**src/rtl/ddr_request_arbiter.sv**
```systemverilog
// Arbitrates VGA line fetches (high priority) and draw-engine pixel writes into one DDR command stream.
// Define ARB_PERF_EN to build the backpressure stall counter on stall_count.
module ddr_request_arbiter #(
   parameter int H_RES     = 640,
   parameter int V_RES     = 480,
   parameter int BURST_LEN = 8,
   parameter int ROW_BITS  = 13,
   parameter int COL_BITS  = 10
) (
   input  logic                clk25,
   input  logic                rst,
   input  logic                init_done,
   input  logic                fetch_req,
   input  logic [8:0]          fetch_line,
   output logic                fetch_busy,
   output logic                fetch_overrun,
   input  logic                wr_valid,
   input  logic [9:0]          wr_x,
   input  logic [8:0]          wr_y,
   input  logic [15:0]         wr_data,
   output logic                wr_ready,
   output logic                ddr_cmd_valid,
   input  logic                ddr_cmd_ready,
   output logic                ddr_cmd_write,
   output logic [1:0]          ddr_ba,
   output logic [ROW_BITS-1:0] ddr_row,
   output logic [COL_BITS-1:0] ddr_col,
   output logic [15:0]         ddr_wdata,
   output logic [15:0]         stall_count
);
   localparam int              ADDR_W  = 19;
   localparam int              N_BURST = H_RES / BURST_LEN;
   localparam logic [9:0]      H_LIM   = 10'(H_RES);
   localparam logic [8:0]      V_LIM   = 9'(V_RES);
   localparam logic [6:0]      K_LAST  = 7'(N_BURST - 1);
   localparam logic [ADDR_W-1:0] A_STEP = ADDR_W'(BURST_LEN);

   typedef enum logic [1:0] {S_IDLE, S_FETCH, S_WRITE} state_t;

   state_t              r_state;
   logic                r_pending;
   logic                r_busy;
   logic                r_overrun;
   logic [8:0]          r_line;
   logic [6:0]          r_k;
   logic [ADDR_W-1:0]   r_addr;
   logic                r_valid;
   logic                r_write;
   logic [15:0]         r_wdata;
   logic                r_wr_ready;

   logic                w_line_ok;
   logic                w_wr_in_range;
   logic                w_start_fetch;
   logic                w_accept;
   logic [ADDR_W-1:0]   w_line_addr;
   logic [ADDR_W-1:0]   w_wr_addr;

   // y*640 built as y*512 + y*128
   assign w_line_addr   = ({10'd0, r_line} << 9) + ({10'd0, r_line} << 7);
   assign w_wr_addr     = ({10'd0, wr_y} << 9) + ({10'd0, wr_y} << 7) + {9'd0, wr_x};
   assign w_line_ok     = fetch_line < V_LIM;
   assign w_wr_in_range = (wr_x < H_LIM) && (wr_y < V_LIM);
   assign w_start_fetch = (r_state == S_IDLE) && init_done && r_pending;
   assign w_accept      = r_valid && ddr_cmd_ready;

   always_ff @(posedge clk25 or posedge rst) begin
      if (rst) begin
         r_state    <= S_IDLE;
         r_pending  <= 1'b0;
         r_busy     <= 1'b0;
         r_overrun  <= 1'b0;
         r_line     <= '0;
         r_k        <= '0;
         r_addr     <= '0;
         r_valid    <= 1'b0;
         r_write    <= 1'b0;
         r_wdata    <= '0;
         r_wr_ready <= 1'b0;
      end else begin
         r_wr_ready <= 1'b0;

         // A repeat request may still retarget a fetch that has not been launched yet.
         if (fetch_req && w_line_ok) begin
            if (r_busy) begin
               r_overrun <= 1'b1;
               if (r_pending && !w_start_fetch)
                  r_line <= fetch_line;
            end else begin
               r_line    <= fetch_line;
               r_pending <= 1'b1;
               r_busy    <= 1'b1;
            end
         end

         case (r_state)
            S_IDLE: begin
               if (w_start_fetch) begin
                  r_pending <= 1'b0;
                  r_addr    <= w_line_addr;
                  r_write   <= 1'b0;
                  r_k       <= '0;
                  r_valid   <= 1'b1;
                  r_state   <= S_FETCH;
               end else if (wr_valid && !r_wr_ready) begin
                  // The ready pulse just issued still belongs to the previous write.
                  if (!w_wr_in_range) begin
                     r_wr_ready <= 1'b1;
                  end else if (init_done) begin
                     r_addr  <= w_wr_addr;
                     r_wdata <= wr_data;
                     r_write <= 1'b1;
                     r_valid <= 1'b1;
                     r_state <= S_WRITE;
                  end
               end
            end
            S_FETCH: begin
               if (w_accept) begin
                  if (r_k == K_LAST) begin
                     r_valid <= 1'b0;
                     r_busy  <= 1'b0;
                     r_state <= S_IDLE;
                  end else begin
                     r_k     <= r_k + 7'd1;
                     r_addr  <= r_addr + A_STEP;
                     r_valid <= init_done;
                  end
               end else if (!r_valid && init_done) begin
                  r_valid <= 1'b1;
               end
            end
            S_WRITE: begin
               if (w_accept) begin
                  r_valid    <= 1'b0;
                  r_wr_ready <= 1'b1;
                  r_state    <= S_IDLE;
               end
            end
            default: r_state <= S_IDLE;
         endcase
      end
   end

   assign fetch_busy    = r_busy;
   assign fetch_overrun = r_overrun;
   assign wr_ready      = r_wr_ready;
   assign ddr_cmd_valid = r_valid;
   assign ddr_cmd_write = r_write;
   assign ddr_wdata     = r_wdata;
   assign ddr_col       = r_addr[COL_BITS-1:0];
   assign ddr_ba        = r_addr[COL_BITS+1:COL_BITS];
   assign ddr_row       = ROW_BITS'(r_addr[ADDR_W-1:COL_BITS+2]);

`ifdef ARB_PERF_EN
   logic [15:0] r_stall;

   always_ff @(posedge clk25 or posedge rst) begin
      if (rst)
         r_stall <= '0;
      else if (r_valid && !ddr_cmd_ready && (r_stall != 16'hFFFF))
         r_stall <= r_stall + 16'd1;
   end

   assign stall_count = r_stall;
`else
   assign stall_count = 16'd0;
`endif

endmodule
```
**config.mk**
```make
export PLATFORM = ihp-sg13g2
export DESIGN_NAME = ddr_request_arbiter
export DESIGN_NICKNAME = d
export VERILOG_FILES = /design/src/rtl/ddr_request_arbiter.sv
export SDC_FILE = /design/constraint.sdc
export NUM_CORES = 1
export LEC_CHECK = 0
export BUFFER_PORTS_ARGS = -buffer_cell sg13g2_buf_2
export CAP_MARGIN = 20
export CORE_ASPECT_RATIO = 1.5
export CORE_MARGIN = 22
export CORE_UTILIZATION = 47
export DETAILED_ROUTE_END_ITERATION = 8
export PLACE_DENSITY = 0.81
export SYNTH_ARGS = -nofsm -noshare
export SYNTH_HDL_FRONTEND = slang
export SYNTH_SLANG_ARGS = --single-unit
```
**constraint.sdc**
```tcl
create_clock -name clk25 -period 3.32 [get_ports clk25]
set_input_delay 0.996 -clock clk25 [delete_from_list [all_inputs] [get_ports clk25]]
set_output_delay 0.996 -clock clk25 [all_outputs]
set_load 0.01 [all_outputs]
```
Word level (Yosys, flattened, before mapping). Cells that the tools add are included.

Flip-flop bits (word level): 59. Bits in latches: 0. Bits in writable memories: 0. Bits in read-only memories: 0. Logic and storage cells: 102. Memories kept: 0.

$add $sub $neg: 5. Multiply operators: 0. Divide/modulo/power cells: 0. Order comparisons: 3. Eq/ne operators: 13. Shifts and indexed selects: 0. Multiplexer cells: 44. Bitwise operators: 1. Reductions and logical operators: 25.

Operator list (count): two-way mux 19 bit (6); adder 18 x 16 -> 19 bit (2); case mux 19 bit (2 select lines) (1); two-way mux 1 bit (21); two-way mux 7 bit (3); adder 19 x 10 -> 19 bit (1); adder 19 x 4 -> 19 bit (second input constant) (1); < comparator 9 bit (second input constant) (2); two-way mux 9 bit (2); AND reduction 6 bit (3); two-way mux 2 bit (7); case mux 7 bit (2 select lines) (1); < comparator 10 bit (second input constant) (1); != test 2 bit (second input constant) (5); != test 3 bit (second input constant) (3); logical AND 1 bit (8); AND reduction 4 bit (2); nonzero test 2 bit (4); adder 7 x 1 -> 7 bit (second input constant) (1); == test 7 bit (second input constant) (1); case mux 2 bit (3 select lines) (1); AND reduction 5 bit (1); AND reduction 2 bit (2); zero test 1 bit (3); other kinds (9) (9).

Depth between registers and ports, before layout. Gate-level depths: netlist (run 1).

Word-level depth: 7. Depth in mapped cells: 11.

Worst setup path after synthesis (run 1). OpenSTA, ideal clock, no wires.

Path type: input-to-reg. From: input wr_y[6]. To: register r_wdata[0] (netlist: ddr_wdata[0]). Data arrival time: 2.056 ns. Required time: 3.198 ns. Slack: 1.143 ns. Cell stages on the path: 10. Buffers on the path: 5. Cells stage by stage: buf_4 > nand4_1 > nand4_1 > buf_2 > nor2b_1 > buf_2 > nor2b_1 > buf_4 > buf_2 > mux2_1.

Longest elaborated chain between the ends: 3.

RTL lines: start: declaration (RTL line 19) `input logic [8:0] wr_y,`; < comparator 9 bit (RTL line 63) `assign w_wr_in_range = (wr_x < H_LIM) && (wr_y < V_LIM);`; logical AND 1 bit (RTL line 63); AND reduction 5 bit (no source line); end signal: assignment (RTL line 111) `r_wdata <= wr_data;`; end: declaration (RTL line 49) `logic [15:0] r_wdata;`.

No other way between the ends. A chain may end at the register's enable or synchronous reset.

Worst setup path after layout (run 1).
From: input wr_x[7]. To: register r_addr[6].

Longest elaborated chain between the ends: 4.

RTL lines: start: declaration (RTL line 18) `input logic [9:0] wr_x,`; < comparator 10 bit (RTL line 63); logical AND 1 bit (RTL line 63); != test 3 bit (no source line); AND reduction 6 bit (no source line); end signal: assignment (RTL line 100) `r_addr <= w_line_addr;`; end signal: assignment (RTL line 110) `r_addr <= w_wr_addr;`; end signal: assignment (RTL line 126) `r_addr <= r_addr + A_STEP;`; end: declaration (RTL line 46) `logic [ADDR_W-1:0] r_addr;`.

No other way between the ends.

==> impl_metrics.tcl, run 1 <==
set metrics [dict create \
    worstPathArrival_ns 2.47 \
    clk_pin_slew_ns 0.03 \
    synth_compound_area_share_pct 19.9 \
    synth_top_area_share_pct 35.8 \
    drc_errors 0 \
    fin_util_pct 56.0 \
    clk_path_buf_depth 2 \
    first_global_vias 4207 \
    skew_ns 0.0108 \
    cap_violations 0 \
    fin_hold_ws_ns 0.269 \
    muxShareOfSynthArea_pct 4.72 \
    setup_violations 0 \
    synth_most_common_cell "o21ai_1" \
    synth_area_sq_um 8080 \
    ant_nets 0 \
    rsz0062_at_grt "no" \
    violations "max-fanout violations" \
    outcome "complete, but fails checks" \
    total_power_mw 3.25 \
    tightest_slew_ns 0.376 \
    slowest_stage "nand4_1" \
    syn_inst 591 \
    nFillCells 966 \
    power_frac_clock_pct 30.5 \
    rr_endpoint "r_addr[18]$_DFFE_PP0P_" \
    slew_viol_final 0 \
    cts_post_setup_buffers_inserted 0 \
    area_growth_pct 17.2 \
    tns_ns 0 \
    dr.pass1.iters 5 \
    swShare_pct 26.2 \
    grt_overflow 0 \
    grt_max_degree 17 \
    leakage_nw 518 \
    cts-buffers-inserted 17 \
    crit_top_cell "o21ai_1" \
    p_sw_mw 0.849 \
    metal2Wirelength_um 10400 \
    seq_power_share_pct 45.3 \
    min_from "r_state[0]$_DFFE_PP0P_" \
    yosys_warnings 1 \
    taps 0 \
    io_pins 112 \
    worstPathMaxFanout 8 \
    drv_fanout 1 \
    grt_pass1_wl_um 28200 \
    cts_tree "built" \
    yosys.area_share.simple_pct 24.5 \
    synth_top_area_cell "dfrbpq_1" \
    final_nets 744 \
    antenna_found_initial 0 \
    place_inst 675 \
    finalCritPeriodShare_pct 69.6 \
    wl_per_cell_um 26.5 \
    die_w_um 151 \
    clk_root_buffer_cell "buf_8" \
    worstPathCellList "buf_2, o21ai_1, nand4_1, a21oi_1, nand2_1, buf_1, buf_1, o21ai_1, o21ai_1" \
    r2r-start "r_state[0]$_DFFE_PP0P_" \
    wl_metal4_um 1180 \
    wirelength_um 18400 \
    min_path_cells 1 \
    start_util_pct 47.8 \
    gp_congestion 0.536 \
    synth_xor_area_share_pct 5.03 \
    drt_iter0_markers 331 \
    period_minus_slack_ns 2.31 \
    core_area_sq_um 16900 \
    worstRegToRegCells 8 \
    yosys-top-cells-area "dfrbpq_1, o21ai_1, a21oi_1" \
    drive_above_1_share_pct 15.9 \
    cts.sinks 59 \
    n_antenna_cell 0 \
    die_h_um 205 \
    crit_path_end_kind "register" \
    hold_viol 0 \
    vias 4462 \
    slowest_delay_ns 0.30 \
    synth-main-ff-cell "dfrbpq_1" \
    vias_per_cell 6.40 \
    synth_cell_types 35 \
    fin_cells 697 \
    hpwl_um 15000 \
    start_kind "primary input" \
    ctsResizeCount 0 \
    fmax_mhz 433 \
    place.port_buffers 89 \
    vdd_drop_max_mv 8.53 \
    hold_path.class "reg -> reg" \
    p_int_mw 2.40 \
    seq_area_frac_synth_pct 35.8 \
    p_per_area_nw_per_um2 343 \
    crit_type "in -> reg" \
    wl_metal3_um 6860 \
    slew_headroom_pct 85.0 \
    min_to "wr_ready$_DFF_PP0_" \
    synth_comb_area_leader "simple AND/OR/NAND/NOR gates" \
    comb_power_share_pct 24.1 \
    holdBufCountCts 0 \
    syn_area_per_cell_sq_um 13.7 \
    grt_util_all_layers_pct 8.23 \
    dieArea_sq_um 30900 \
    ys_ff_latch 59 \
    row_count 42 \
    ys_top_cells_by_count "o21ai_1, dfrbpq_1, a21oi_1, nand2_1, buf_1" \
    r2r_slack_ns 1.65 \
    clkLatencyLatePin_ns 0.29 \
    h-tree-depth 4 \
    crit_required_ns 3.48 \
]
-- power groups by stage --
stage,logic [mW],clock network [mW],registers [mW]
after floorplan,0.465,0,1.46
after global placement,0.755,0,1.46
after detailed placement,0.783,0,1.47
after CTS,0.787,1.00,1.47
after global routing,0.859,1.03,1.50
final,0.783,0.991,1.47
-- layer usage --
layer   share of wire (%)  global-route usage (%)  vias up
Metal5              0.027                       0        -
Metal4                6.4                   0.369        2
Metal3                 37                    10.6      199
Metal2                 56                    23.3     1993
Metal1                  -                       -     2268
-- registers in the layout, indices dropped and copies added, names as in the netlist --
signal	count
ddr_cmd_write	1
fetch_busy	1
ddr_wdata	16
r_addr	19
r_line	9
ddr_cmd_valid	1
r_pending	1
r_k	7
r_state	2
fetch_overrun	1
wr_ready	1
-- kinds of logic after synthesis --
| group | Yosys count |
|---|---|
| compound gates | 163 |
| xor+xnor | 28 |
| other cells | 1 |
| flops | 59 |
| simple gates | 223 |
| mux | 21 |
| buf+inv | 96 |
-- layout make-up --
| cell class | count | area, sq um | share of cell area (%) |
|---|---|---|---|
| multi-input cells | 435 | 4380 | 46.2 |
| flip-flops and latches | 59 | 2890 | 30.5 |
| repair buffers | 133 | 1130 | 11.9 |
| clock buffers | 17 | 749 | 7.91 |
| tie cells | 22 | 160 | 1.69 |
| inverters | 26 | 143 | 1.51 |
| clock inverters | 5 | 27.2 | 0.287 |
-- cell usage in the layout (no fill, tap or decap), types with 9 or more instances in the layout --
cell and count:
buf_1 44, or2_1 13, o21ai_1 76, tielo 22, dfrbpq_1 59, and2_1 13, nand4_1 13, mux2_1 21
xnor2_1 19, nand2_1 52, a221oi_1 15, nor2_1 41, inv_1 30, buf_16 16, nand2b_1 12, a21oi_1 52
a22oi_1 13, nor3_1 20, nand3_1 24, xor2_1 9, buf_2 89, nor2b_1 12
-- per-stage QoR --
| stage | setup slack (ns) | instance area (sq um) |
|---|---|---|
| floorplan | 1.08 | 8230 |
| global placement | 0.806 | 8700 |
| detailed placement | 0.722 | 8700 |
| CTS | 1.02 | 9470 |
| global route | 0.921 | 9470 |
| finish | 1.01 | 9470 |
-- worst max-delay path by stage --
| stage | end | cells after the start | start |
|---|---|---|---|
| finish | r_addr[6]$_DFFE_PP0P_ | 9 | wr_x[7] |
| global placement | r_addr[4]$_DFFE_PP0P_ | 9 | wr_x[8] |
| CTS | r_addr[6]$_DFFE_PP0P_ | 9 | wr_x[7] |
| floorplan | ddr_cmd_valid$_DFFE_PP0P_ | 1 | rst |
| detailed placement | r_addr[6]$_DFFE_PP0P_ | 9 | wr_x[7] |
| global route | r_addr[6]$_DFFE_PP0P_ | 9 | wr_x[7] |
-- worst max-delay path, delay by kind of cell --
kind	cells	cell delay, ns
AOI/OAI and AO/OA	4	0.55
and+or+nand+nor	2	0.49
buffers and inverters	3	0.43
(Power assumes the default switching activity.)
==> inputs of run 2 (changes only) <==
==> constraint.sdc (replaced) <==
create_clock -name clk25 -period 2.15 [get_ports clk25]
set_input_delay 0.645 -clock clk25 [delete_from_list [all_inputs] [get_ports clk25]]
set_output_delay 0.645 -clock clk25 [all_outputs]
set_load 0.01 [all_outputs]
==> run 2 against run 1 <==
The run still ends with max-fanout violations unresolved. Setup slack got worse by 0.63 ns. Global-route usage did not move. Count of clock-buffer cells in the layout did not move. Clock skew fell by 0.0042 ns. Clock power rose by 53%. Hold slack improved by 0.012 ns. Sequential power rose by 54%. Die area did not move. Critical path type unchanged. Largest cell class unchanged. Largest power group unchanged. Highest routed layer is now Metal4.
==> impl_metrics.tcl, run 2 (same netlist as run 1, synthesis figures left out) <==
set metrics [dict create \
    crit_required_ns 2.32 \
    setup_violations 0 \
    h-tree-depth 4 \
    core_area_sq_um 16900 \
    crit_type "in -> reg" \
    cts_post_setup_buffers_inserted 0 \
    final.setup.worst_slack_ns 0.379 \
    cts.sinks 59 \
    dieArea_sq_um 30900 \
    finalInstanceArea_sq_um 9610 \
    fmax_mhz 565 \
    clk_path_buf_depth 2 \
    grt_util_all_layers_pct 8.23 \
    start_kind "primary input" \
    clk_root_buffer_cell "buf_8" \
    violations "max-fanout violations" \
    startpoint "wr_x[8]" \
    worstPathArrival_ns 1.94 \
    antenna_found_initial 0 \
    grt_max_degree 17 \
    die_h_um 205 \
    start_util_pct 47.8 \
    vias 4565 \
    crit_top_cell "o21ai_1" \
    p_per_area_nw_per_um2 520 \
    period_minus_slack_ns 1.77 \
    skew_ns 0.00665 \
    ctsResizeCount 0 \
    wirelength_um 18300 \
    r2r-start "r_k[0]$_DFFE_PP0P_" \
    drc_errors 0 \
    hold_viol 0 \
    drive_above_1_share_pct 16.3 \
    crit_family "compound AO/OA/AOI/OAI gates" \
    holdBufCountCts 0 \
    clkLatencyLatePin_ns 0.29 \
    outcome "complete, but fails checks" \
    die_w_um 151 \
    rsz0062_at_grt "no" \
    vias_per_cell 6.43 \
    crit_path_end_kind "register" \
    ant_nets 0 \
    taps 0 \
    final_cell_mix "buf_2, o21ai_1, dfrbpq_1" \
    leakage_nw 520 \
    io_pins 112 \
    area_growth_pct 18.9 \
    tns_ns 0 \
    hpwl_um 15000 \
    hold_path.class "reg -> reg" \
    place.port_buffers 89 \
    grt_pass1_wl_um 28300 \
    final_common_cell "buf_2" \
    n_antenna_cell 0 \
    grt_overflow 0 \
    drv_fanout 1 \
    cp_num_buf_inv 4 \
    cts-buffers-inserted 17 \
    worstPathCellList "buf_2, o21ai_1, nand4_1, a21oi_1, nand2_1, buf_1, buf_4, buf_2, o21ai_1, o21ai_1" \
    slowest_delay_ns 0.24 \
    placed_area_sq_um 8840 \
    slew_headroom_pct 84.1 \
    place_ws_ns 0.100 \
    first_global_vias 4258 \
    cap_violations 0 \
    nFillCells 921 \
    clk_pin_slew_ns 0.03 \
    tightest_slew_ns 0.399 \
    final_nets 757 \
    drt_iter0_markers 271 \
    dr.pass1.iters 5 \
    largest_register "r_addr" \
    slowest_stage "o21ai_1" \
    largest_reg_flops 19 \
    row_count 42 \
    cts_tree "built" \
    min_from "r_state[0]$_DFFE_PP0P_" \
    slew_viol_final 0 \
    worstPathMaxFanout 8 \
    gp_congestion 0.539 \
    wl_per_cell_um 25.8 \
    finalCritPeriodShare_pct 82.4 \
    vdd_drop_max_mv 6.20 \
]
run 2: changes by cell type in the layout (fill, tap and decap cells not counted):
cell	previous run	this run
buf_4	0	1
buf_2	89	91
buf_1	44	52
buf_8	1	3
run 2: routing by layer:
metal	GRT usage (%)	vias to the layer above	routed length, um
Metal5	0	-	0
Metal4	0.118	0	1030
Metal3	10.7	185	6920
Metal2	23.5	2084	10400
Metal1	-	2296	-
run 2: final cells by class:
class                           instances  area, sq um  area share (%)
Multi-Input combinational cell        435         4380            45.5
Sequential cell                        59         2890            30.1
Timing Repair Buffer                  146         1260            13.2
Clock buffer                           17          749            7.80
Tie cell                               22          160            1.66
Inverter                               26          143            1.49
Clock inverter                          5         27.2           0.283
run 2: report_power, final:
group / internal, mW / switching [mW]
clock: 1.12 / 0.403
sequential: 2.03 / 0.238
combinational: 0.567 / 0.645
total: 3.71 / 1.29
run 2: per-stage QoR:
stage | hold WS (ns) | cells | util, % | power [mW]
after floorplan | 0.272 | 612 | - | 2.98
after global placement | 0.267 | 688 | 52.2 | 3.43
after detailed placement | 0.268 | 688 | 52.2 | 3.49
after CTS | 0.266 | 710 | 56.8 | 5.03
after global routing | 0.281 | 710 | 56.8 | 5.23
final | 0.281 | 710 | 56.8 | 5.00
run 2: path summary, 6_finish.rpt:
| check | endpoint | slack [ns] | depth (start not counted) |
|---|---|---|---|
| max reg2reg | r_addr[4]$_DFFE_PP0P_ | 0.53 | 9 |
| min | wr_ready$_DFF_PP0_ | 0.28 | 1 |
| min reg2reg | wr_ready$_DFF_PP0_ | 0.28 | 1 |
| min in group asynchronous | ddr_wdata[2]$_DFFE_PP0P_ | 0.62 | 2 |
| max | r_addr[4]$_DFFE_PP0P_ | 0.38 | 10 |
| max in group asynchronous | r_state[1]$_DFFE_PP0P_ | 1.04 | 4 |
